## src/rtl/down_counter_pkg.sv

```systemverilog
// -----------------------------------------------------------------------------
// down_counter_pkg: shared types and constants for the loadable down-counter.
// Revision: 1.0
// -----------------------------------------------------------------------------
`default_nettype none

package down_counter_pkg;

  typedef enum logic [1:0] {
    IDLE   = 2'd0,
    RUN    = 2'd1,
    EXPIRE = 2'd2
  } state_e;

  localparam int unsigned C_DEFAULT_WIDTH = 4;

endpackage : down_counter_pkg

`default_nettype wire

```

## src/rtl/down_counter.sv

```systemverilog
// -----------------------------------------------------------------------------
// down_counter: loadable down-counter/timer with terminal-count pulse and
// optional auto-reload for periodic ticks.  Revision: 1.0
// -----------------------------------------------------------------------------
`default_nettype none

module down_counter
  import down_counter_pkg::*;
#(
  parameter int unsigned WIDTH = C_DEFAULT_WIDTH
) (
  input  logic             clk,
  input  logic             rst,
  input  logic             en,
  input  logic             load,
  input  logic [WIDTH-1:0] load_val,
  input  logic             auto_reload,
  input  logic             stop,
  output logic [WIDTH-1:0] count,
  output logic             busy,
  output logic             tc
);

  localparam logic [WIDTH-1:0] C_ONE = {{(WIDTH-1){1'b0}}, 1'b1};

  state_e           state_q, state_d;
  logic [WIDTH-1:0] count_q, count_d;
  logic [WIDTH-1:0] reload_q, reload_d;

  always_ff @(posedge clk or negedge rst) begin
    if (!rst) begin
      state_q  <= IDLE;
      count_q  <= '1;
      reload_q <= '1;
    end else begin
      state_q  <= state_d;
      count_q  <= count_d;
      reload_q <= reload_d;
    end
  end

  always_comb begin
    state_d  = state_q;
    count_d  = count_q;
    reload_d = reload_q;

    if (load) begin
      reload_d = load_val;
      count_d  = load_val;
      state_d  = (load_val != '0) ? RUN : EXPIRE;
    end else if (stop) begin
      state_d = IDLE;
    end else begin
      case (state_q)
        IDLE: ;
        RUN: begin
          if (en) begin
            // Saturate at zero: the final step lands on 0 and enters EXPIRE.
            if (count_q > C_ONE) begin
              count_d = count_q - C_ONE;
            end else begin
              count_d = '0;
              state_d = EXPIRE;
            end
          end
        end
        EXPIRE: begin
          if (auto_reload) begin
            count_d = reload_q;
            state_d = (reload_q != '0) ? RUN : EXPIRE;
          end else begin
            state_d = IDLE;
          end
        end
        default: state_d = IDLE;
      endcase
    end
  end

  assign count = count_q;
  assign busy  = (state_q != IDLE);
  assign tc    = (state_q == EXPIRE);

endmodule : down_counter

`default_nettype wire

```

## config.mk

```make
export PLATFORM = ihp-sg13g2
export DESIGN_NAME = down_counter
export DESIGN_NICKNAME = d
export VERILOG_FILES = /design/src/rtl/down_counter_pkg.sv /design/src/rtl/down_counter.sv
export SDC_FILE = /design/constraint.sdc
export NUM_CORES = 1
export LEC_CHECK = 0
export ABC_CLOCK_PERIOD_IN_PS = 840
export BUFFER_PORTS_ARGS = -buffer_cell sg13g2_buf_2
export CAP_MARGIN = 40
export CORE_AREA = 24 24 87 90
export DETAILED_ROUTE_END_ITERATION = 7
export DIE_AREA = 0 0 111 114
export PLACE_DENSITY_LB_ADDON = 0.3
export SKIP_CTS_REPAIR_TIMING = 1
export SYNTH_ARGS = -nofsm -noshare
export SYNTH_HDL_FRONTEND = slang
export SYNTH_SLANG_ARGS = --single-unit
```

## constraint.sdc

```tcl
create_clock -name clk -period 0.84 [get_ports clk]
set_input_delay 0 -clock clk [delete_from_list [all_inputs] [get_ports clk]]
set_output_delay 0 -clock clk [all_outputs]
set_load 0.005 [all_outputs]
```

# Word-level counts from Yosys, hierarchy flattened
# Cells that the tools add are included.
[classes]
n_addsub = 1
multipliers = 0
n_div = 0
order_cmp = 1
n_eq_ne = 8
shifts = 0
n_mux = 14
n_bitwise = 0
reduce_logical = 7
[ops]
columns = ["operator", "n"]
rows = [
  ["$mux W4", 5],
  ["$mux W2", 7],
  ["$ne A3 B3 Y1 const B", 3],
  ["$ne A4 B4 Y1 const B", 2],
  ["$pmux W4 S2", 1],
  ["$reduce_bool A4 Y1", 2],
  ["$pmux W2 S3", 1],
  ["$gt A4 B1 Y1 const B", 1],
  ["$reduce_and A4 Y1", 1],
  ["$sub A4 B1 Y4 const B", 1],
  ["$reduce_and A3 Y1", 1],
  ["$reduce_bool A3 Y1", 1],
  ["$eq A2 B1 Y1 const B", 1],
  ["$eq A2 B2 Y1 const B", 1],
  ["$logic_not A2 Y1", 1],
  ["$ne A2 B2 Y1 const B", 1],
  ["$reduce_bool A2 Y1", 1],
]
[word_totals]
ff_bits = 10
latch_bits = 0
mem_bits_rw = 0
mem_bits_ro = 0
out_inout_bits = 6
wordCells = 34
mem_count = 0

# Depth between registers and ports, before layout
# Gate-level depths: netlist (run 1).
[logic_depth]
ltp_word = 6
depth_mapped = 5

# Worst setup path after synthesis (run 1)
# No wires, ideal clock.
[synth_path]
kind = "reg2reg"
start = "reg state_q[1]"
end = "reg count_q[3] (netlist: count[3])"
setup_ps = 135
t_arrival_ps = 674
required_time_ps = 705
path_slack_ps = 31
stages_incl_launch_ff = 5
n_path_buf = 0
period_less_slack_ps = 809
cell_sequence = "dfrbpq_1 > nand3b_1 > a21o_1 > nor4_1 > a221oi_1"
[synth_via]
elab_chain_cells = 4
word_cells_on_any_way = 9
classes_between = "4 x eq/ne; 3 x mux; 2 x reduce/logical"
[synth_rtl]
columns = ["element", "line", "text"]
rows = [
  ["from (decl)", "down_counter.sv:26", "state_e state_q, state_d;"],
  ["from (signal assigned)", "down_counter.sv:36", "state_q <= state_d;"],
  ["$eq A2 B2 Y1 / $eq A2 B1 Y1 (equally long branches)", "down_counter.sv:54", "case (state_q)"],
  ["$pmux W4 S2", "down_counter.sv:54", ""],
  ["$mux W4", "down_counter.sv:51", "end else if (stop) begin"],
  ["$mux W4", "down_counter.sv:47", "if (load) begin"],
  ["to (signal assigned)", "down_counter.sv:37", "count_q <= count_d;"],
  ["to (decl)", "down_counter.sv:27", "logic [WIDTH-1:0] count_q, count_d;"],
]
# Parallel ways exist; a longest one is shown, timed or not. The select of a mux whose other input is x is not followed.
# A chain may end at the register's enable or synchronous reset.

# Worst setup path after layout (run 1)
[layout_path]
start = "reg state_q[0]"
end = "reg count_q[0] (netlist: count[0])"
# The elaborated chain is that of the path after synthesis.

==> results.toml, run 1 <==
[power_and_ir_drop]
ir_drop_mv = 3.94
power.leakage_nw = 154
p_total_w = 0.00108
p_per_area_mw_per_mm2 = 768

[timing]
grt_setup_unrepaired = "true"
final-setup-viol-count = 3
setup_tns_ps = -56.9
drv_slew = 0
skew_ps = 1.60
worst_pin_slew_ps = 159
worst_slack_ps = -23.0
max_freq_ghz = 1.16
hold_ws_ps = -4.76
hold_viol_final = 1
period_minus_slack_ps = 863
drv_fanout = 0
slew_headroom_pct = 93.6
final.period_utilization_pct = 103

[die]
die_h_um = 114
fp-row-count = 16
die-area_sq_mm = 0.0127
start_util_pct = 28.2
io_pins = 16
die_w_um = 111
taps = 0
coreArea_sq_mm = 0.00380

[global_routing]
top_usage_layer = "Metal2"
grt_antenna_before_repair = 0
use_metal3_pct = 5.00
use_metal2_pct = 6.48
grt_pass1_vias = 672
grt-ovfl-total = 0
grt_util_all_layers_pct = 2.83
grt_pass1_wl_mm = 3.92
grt_max_degree = 9
metal4_usage_pct = 0

[placement]
place_ws_ps = -50.2
placed_area_sq_mm = 0.00129
io_buffers = 15
gp_congestion = 0.504
dpl.hpwl_mm = 2.03

[cells_and_area]
num-nets-final = 121
drive_gt1_share_pct = 25.7
register_area_sq_um = 497
multiInputGateArea_sq_um = 537
fillers = 260
finalInstanceArea_sq_mm = 0.00141
syn_to_final_growth_pct = 31.6
diodes = 0

[cts]
ctsLongestPathBuffers = 2
clk_pin_slew_ps = 60
clock_latency_ps = 160
cts_num_sinks = 10
cts-root-buf = "buf_2"
cts_made_buffers = 3
htree_levels = 1
cts_tree = "built"

[setup_path]
reg2reg_from = "state_q[0]$_DFFE_PN0P_"
cp.required_ps = 860
crit_path_end = "count[0]$_DFFE_PN1P_"
crit_fanout = 4
endpoint_kind = "flip-flop"
start_kind = "flip-flop"
crit_start = "state_q[0]$_DFFE_PN0P_"
crit_arrival_ps = 890
setup.worst_path.class = "flip-flop to flip-flop"
r2r_cells = 6
r2r_setup_slack_ps = -20
r2r-end = "count[0]$_DFFE_PN1P_"

[routing]
drt-total-wl_mm = 2.51
wl_per_cell_um = 23.0
antenna_left = 0
drt_iter0_drc = 53
drc = 0
vias = 673
vias_per_cell = 6.17
firstDrtPassIters = 4

[synth]
syn_avg_cell_area_sq_um = 14.7
ys_types = 22
mappedNetlistArea_sq_mm = 0.00107
ys_warn_count = 1
synth_nets = 83
synth_seq_cells = 10
netlist_instances = 73
ys_seq_area_share_pct = 45.7

[outcome]
status = "finished, violations left"
violations = "hold timing, setup timing"

[job]
drv_cap = 0

[hold_path]
min_path_type = "primary input to flip-flop"
==> power by group <==
| group | total (W) | switching (W) | internal (W) |
|---|---|---|---|
| clock network | 0.000168 | 0.0000971 | 0.0000711 |
| registers | 0.000714 | 0.0000291 | 0.000685 |
| logic | 0.000202 | 0.000108 | 0.0000944 |
| total | 0.00108 | 0.000234 | 0.000850 |
==> critical path, stage by stage (launching register included) <==
cell,delay [ps]
dfrbpq_2,200
buf_1,60
nand2b_2,150
buf_1,90
nand3_1,40
o21ai_1,50
a221oi_1,120
==> per-stage QoR <==
stage / cells / utilization (%)
after detailed placement: 100 / 34.0
after global placement: 100 / 34.0
final: 109 / 37.1
after floorplan: 73 / -
after CTS: 103 / 34.7
after global routing: 109 / 37.1
==> routing by layer <==
metal | routed length [um] | vias up | part of all wire (%)
Metal5 | 0 | - | 0
Metal4 | 81 | 0 | 3.2
Metal3 | 1180 | 19 | 47
Metal2 | 1250 | 306 | 50
Metal1 | - | 348 | -
==> synth_stat cells, drive strengths merged <==
master  count  share of area [%]
dfrbpq     10                 46
a21oi       9                8.1
inv         8                4.2
nor2        7                4.7
o21ai       6                5.1
nand3       5                4.2
nor3        5                4.2
nand4       4                4.1
a221oi      3                4.1
nand2       3                2.0
a22oi       2                2.0
buf         2                1.5
nand2b      2                2.2
nand3b      2                2.4
nor4        2                2.0
a21o        1                1.2
and2        1               0.85
and4        1                1.4
==> cell families after synthesis <==
| family | count (synthesis) | synth area share [%] |
|---|---|---|
| AOI/OAI and AO/OA | 21 | 20.5 |
| buffers and inverters | 10 | 5.75 |
| DFF | 10 | 45.7 |
| and+or+nand+nor | 32 | 28.1 |
==> state kept, by name, summed over array words and instances (netlist names) <==
signal	cells
count	4
reload_q	4
state_q	2
==> cell type report <==
type | count | area share [%]
multi-input cells | 53 | 38.0
repair buffers | 35 | 21.3
clock buffers | 3 | 1.93
inverters | 8 | 3.47
flip-flops and latches | 10 | 35.2
==> cells in the final DEF, fill, tap and decap left out <==
master          n
o21ai_1         6
nor4_1          1
dfrbpq_1        6
and2_1          1
nand2_1         3
nand3_1         5
nand4_1         4
dlygate4sd3_1   2
a21oi_1         7
a21oi_2         2
a22oi_1         2
dfrbpq_2        4
nor4_2          1
a21o_1          1
nor2_1          7
buf_1          17
inv_1           7
buf_2          19
inv_4           1
and4_1          1
a221oi_1        3
nand2b_2        1
nor3_1          5
nand2b_1        1
nand3b_1        2
==> how the worst min path moves through the flow <==
stage	startpoint	to	slack (ps)	depth (start not counted)
after CTS	load_val[3]	reload_q[3]$_DFFE_PN1P_	-7	2
after global routing	load_val[0]	reload_q[0]$_DFFE_PN1P_	1	2
after global placement	load_val[1]	reload_q[1]$_DFFE_PN1P_	160	2
final	load_val[0]	reload_q[0]$_DFFE_PN1P_	-5	2
after detailed placement	load_val[3]	reload_q[3]$_DFFE_PN1P_	160	2
after floorplan	load_val[2]	reload_q[2]$_DFFE_PN1P_	70	1
No activity file was read; power rests on OpenSTA's default activity.
==> run 2: changes to the inputs <==
ABC_AREA = 1   (was not set)
==> run 2 against run 1 <==
Against the previous run:
- the run now ends clean
- clock-buffer cell count is the same
- core utilization shrank 0.095 points
- sequential power grew 3.6%
- worst hold slack gained 67 ps
- clock skew shrank 1.5 ps
- global-route usage is essentially flat
- cell count grew 9.2%
- critical path depth grew 2
- die area is the same
- area after synthesis grew 6.9%
- synthesized cell count grew 25%
- largest cell class unchanged
- largest power group unchanged
==> results.toml, run 2 <==
[outcome]
status = "finished clean"

[timing]
max_freq_ghz = 1.23
skew_ps = 0.111
grt_setup_unrepaired = "true"
period_minus_slack_ps = 810
drv_fanout = 0
drv_slew = 0
slew_headroom_pct = 94.5
hold_ws_ps = 62.1
final-setup-viol-count = 0
hold_viol_final = 0
worst_slack_ps = 30.2
final.period_utilization_pct = 96.4
setup_tns_ps = 0
worst_pin_slew_ps = 139

[synth]
synthTopCellsByArea = "dfrbpq_1 (43%), nand2_1 (15%), nand3_1 (8.7%), nor2_1 (5.1%), nor3_1 (4.7%)"
mappedNetlistArea_sq_mm = 0.00115
ys_warn_count = 1
synth_seq_cells = 10
yosysTopAreaCellShare_pct = 42.7
syn_avg_cell_area_sq_um = 12.6
netlist_instances = 91
netlist.top_cell.by_area = "dfrbpq_1"
ys.flop_type = "dfrbpq_1"
synth_nets = 101
synth_common_cells = "nand2_1 (24), nand3_1 (11), dfrbpq_1 (10)"
ys_seq_area_share_pct = 42.7
post-synth-top-count-cell = "nand2_1"
ys_types = 18

[routing]
drc = 0
metal4_length_um = 8
drt-total-wl_mm = 2.40
firstDrtPassIters = 4
vias = 625
wl_per_cell_um = 20.2
antenna_left = 0
route.metal3.wl_um = 949
top_layer_used = "Metal4"
vias_per_cell = 5.25
drt_iter0_drc = 40
drt-metal2-wl_mm = 1.44

[global_routing]
grt_pass1_wl_mm = 3.85
grt_antenna_before_repair = 0
grt_max_degree = 8
grt-ovfl-total = 0
grt_util_all_layers_pct = 2.86
grt_pass1_vias = 629

[cts]
cts_made_buffers = 3
cts-root-buf = "buf_2"
clk_pin_slew_ps = 60
clock_latency_ps = 160
cts_num_sinks = 10
cts_tree = "built"
ctsLongestPathBuffers = 2
htree_levels = 1

[placement]
io_buffers = 15
gp_congestion = 0.477
place_ws_ps = -9.70
dpl.hpwl_mm = 1.99
dp_cells = 110

[cells_and_area]
syn_to_final_growth_pct = 22.8
final_cell_mix = "nand2_1 (22), buf_2 (19), nand3_1 (11)"
final_common_cell = "nand2_1"
register_area_sq_um = 497
num-nets-final = 131
diodes = 0
fillers = 261
multiInputGateArea_sq_um = 584
drive_gt1_share_pct = 28.6
final_cells = 119

[setup_path]
endpoint_kind = "flip-flop"
cp.required_ps = 890
start_kind = "flip-flop"
crit_arrival_ps = 860
crit_fanout = 5
setup.worst_path.class = "flip-flop to flip-flop"

[die]
die-area_sq_mm = 0.0127
die_h_um = 114
taps = 0
coreArea_sq_mm = 0.00380
fp-row-count = 16
io_pins = 16
die_w_um = 111
start_util_pct = 30.2

[power_and_ir_drop]
p_per_area_mw_per_mm2 = 830
ir_drop_mv = 4.23
power.leakage_nw = 152

[hold_path]
min_path_type = "primary input to flip-flop"

[job]
drv_cap = 0
## run 2: layout make-up
| cell class | instances | share of cell area (%) |
|---|---|---|
| Timing Repair Buffer | 26 | 15.5 |
| Multi-Input combinational cell | 67 | 41.5 |
| Sequential cell | 10 | 35.3 |
| Clock buffer | 3 | 1.93 |
| Inverter | 13 | 5.80 |
## run 2: kinds of logic (layout without fill, tap and decap cells)
group | count (synthesis) | in the layout | synth area share [%]
XOR/XNOR | 1 | 1 | 1.27
flip-flops | 10 | 10 | 42.7
AO/OA/AOI/OAI | 7 | 7 | 5.54
buffers and inverters | 14 | 42 | 7.91
AND/OR/NAND/NOR | 59 | 59 | 42.6
## run 2: through the flow
step                      util [%]  instance area [sq um]  power [W]
after floorplan                  -                   1150   0.000883
after global routing          37.0                   1410    0.00125
final                         37.0                   1410    0.00117
after global placement        34.5                   1310   0.000983
after detailed placement      34.5                   1310   0.000986
after CTS                     35.2                   1340    0.00115
## run 2: critical path: stages (launching register included)
cell and delay [ps]:
dfrbpq_2 230, inv_4 40, nand3_1 120, nand2_2 60, nand2_2 70, nand2_2 70
inv_2 40, nand2_1 30, nand2_1 40
## run 2: final timing paths
| check | from | end | slack, ps | cells past startpoint |
|---|---|---|---|---|
| worst max-delay path | state_q[0]$_DFFE_PN0P_ | count[1]$_DFFE_PN1P_ | 30 | 8 |
| worst min-delay path | load_val[2] | reload_q[2]$_DFFE_PN1P_ | 60 | 4 |
| worst max register to register | state_q[0]$_DFFE_PN0P_ | count[1]$_DFFE_PN1P_ | 30 | 8 |
| worst min register to register | reload_q[3]$_DFFE_PN1P_ | reload_q[3]$_DFFE_PN1P_ | 330 | 2 |
| max in group asynchronous | rst | state_q[1]$_DFFE_PN0P_ | 560 | 2 |
| min in group asynchronous | rst | state_q[0]$_DFFE_PN0P_ | 70 | 1 |
## run 2: layer usage
metal / track usage, % / up-vias
Metal1: - / 352
Metal2: 7.91 / 269
Metal3: 4.06 / 4
Metal4: 0 / 0
Metal5: 0 / -
## run 2: where the power goes
part | switching (W) | total [W] | internal, W
Clock | 0.0000976 | 0.000169 | 0.0000711
Combinational | 0.000139 | 0.000259 | 0.000120
Sequential | 0.0000312 | 0.000740 | 0.000709
==> run 3: changes to the inputs <==
REMOVE_ABC_BUFFERS = 1   (was not set)
TNS_END_PERCENT = 20   (was not set)
==> run 3 against run 2 <==
Against the previous run:
- sequential share of layout area increased by 1.3 points
- cell count decreased by 4.2%
- core utilization decreased by 1.1 points
- sequential cell count unchanged
- highest routed layer unchanged
- critical path depth unchanged
- cell area decreased by 3.1%
- die area unchanged
- clock skew increased by 0.65 ps
==> results.toml, run 3 (synthesized netlist as in run 2, its figures left out) <==
[placement]
io_buffers = 15
gp_congestion = 0.478
dpl.hpwl_mm = 1.98
dp_cells = 110

[setup_path]
path_cells = "inv_4 -> nand3_1 -> nand2_2 -> nand2_2 -> nand2_2 -> inv_2 -> nand2_1 -> nand2_1"
endpoint_kind = "flip-flop"
r2r_cells = 8
crit_top_cell = "nand2_2"
cp.depth = 8
cp.required_ps = 890
setup.worst_path.class = "flip-flop to flip-flop"
crit_arrival_ps = 860
start_kind = "flip-flop"
critPathBufInv = 2
slowest_delay_ps = 220
crit_fanout = 5
crit_family = "simple AND/OR/NAND/NOR gates"
crit_slowest_cell = "dfrbpq_2"

[timing]
drv_fanout = 0
slew_headroom_pct = 93.5
hold_ws_ps = 59.6
final.period_utilization_pct = 96.3
skew_ps = 0.762
max_freq_ghz = 1.24
worst_pin_slew_ps = 163
drv_slew = 0
period_minus_slack_ps = 809
grt_setup_unrepaired = "true"
final-setup-viol-count = 0
hold_viol_final = 0

[global_routing]
grt_max_degree = 8
grt_antenna_before_repair = 0
grt-ovfl-total = 0
grt_pass1_vias = 664
grt_pass1_wl_mm = 3.79
grt_util_all_layers_pct = 2.79

[die]
die-area_sq_mm = 0.0127
die_h_um = 114
coreArea_sq_mm = 0.00380
fp-row-count = 16
io_pins = 16
die_w_um = 111
taps = 0
start_util_pct = 30.2

[cts]
htree_levels = 1
cts_num_sinks = 10
clk_pin_slew_ps = 50
cts_tree = "built"
clock_latency_ps = 160
cts-root-buf = "buf_2"
ctsLongestPathBuffers = 2
cts_made_buffers = 3

[routing]
vias = 617
drt_iter0_drc = 59
top_layer_used = "Metal4"
antenna_left = 0
vias_per_cell = 5.41
firstDrtPassIters = 4
route.metal3.wl_um = 952
drc = 0
metal4_length_um = 21
drt-metal2-wl_mm = 1.45
wl_per_cell_um = 21.3
drt-total-wl_mm = 2.43

[cells_and_area]
drive_gt1_share_pct = 28.9
diodes = 0
num-nets-final = 126
final_cells = 114
final_common_cell = "nand2_1"
syn_to_final_growth_pct = 19.0
final_cell_mix = "nand2_1 (21), buf_2 (18), nand3_1 (11)"

[power_and_ir_drop]
power.leakage_nw = 157
p_per_area_mw_per_mm2 = 847
ir_drop_mv = 11.1

[outcome]
status = "finished clean"

[job]
drv_cap = 0

[hold_path]
min_path_type = "primary input to async pin"
-- run 3: worst paths after layout --
path,startpoint,end,slack (ps)
setup / recovery,state_q[0]$_DFFE_PN0P_,count[0]$_DFFE_PN1P_,30
hold / removal,rst,state_q[0]$_DFFE_PN0P_,60
setup reg to reg,state_q[0]$_DFFE_PN0P_,count[0]$_DFFE_PN1P_,30
hold reg to reg,reload_q[3]$_DFFE_PN1P_,reload_q[3]$_DFFE_PN1P_,320
max in group asynchronous,rst,count[1]$_DFFE_PN1P_,550
min in group clk,load_val[0],reload_q[0]$_DFFE_PN1P_,70
-- run 3: power breakdown --
group	internal [W]	switching (W)
Sequential	0.000712	0.0000336
Clock	0.0000709	0.0000926
Combinational	0.000111	0.000135
Total	0.000894	0.000261
-- run 3: stage by stage --
step	power (W)	utilization, %	cell area (sq um)	setup slack [ps]	TNS (ps)
after detailed placement	0.000985	34.4	1310	4.91	0
after floorplan	0.000879	-	1140	111	0
after CTS	0.00115	35.2	1340	-6.58	-10.5
after global placement	0.000983	34.4	1310	-3.91	-3.91
final	0.00116	35.9	1360	31.5	0
after global routing	0.00123	35.9	1360	-34.1	-161
-- run 3: worst reg2reg max path, delay by kind of cell (launching register included) --
kind	cells	stage delay, ps
and+or+nand+nor	6	380
DFF	1	220
buffers and inverters	2	80
-- run 3: routing by layer --
metal / global-route usage, % / vias up
Metal1: - / 343
Metal2: 7.25 / 270
Metal4: 0 / 0
Metal5: 0 / -
Metal3: 4.29 / 4
-- run 3: final cells by class --
class                           count  area (sq um)
Timing Repair Buffer               21           180
Sequential cell                    10           499
Inverter                           13          81.6
Multi-Input combinational cell     67           577
Clock buffer                        3          27.2
Fill cell                         257          2440
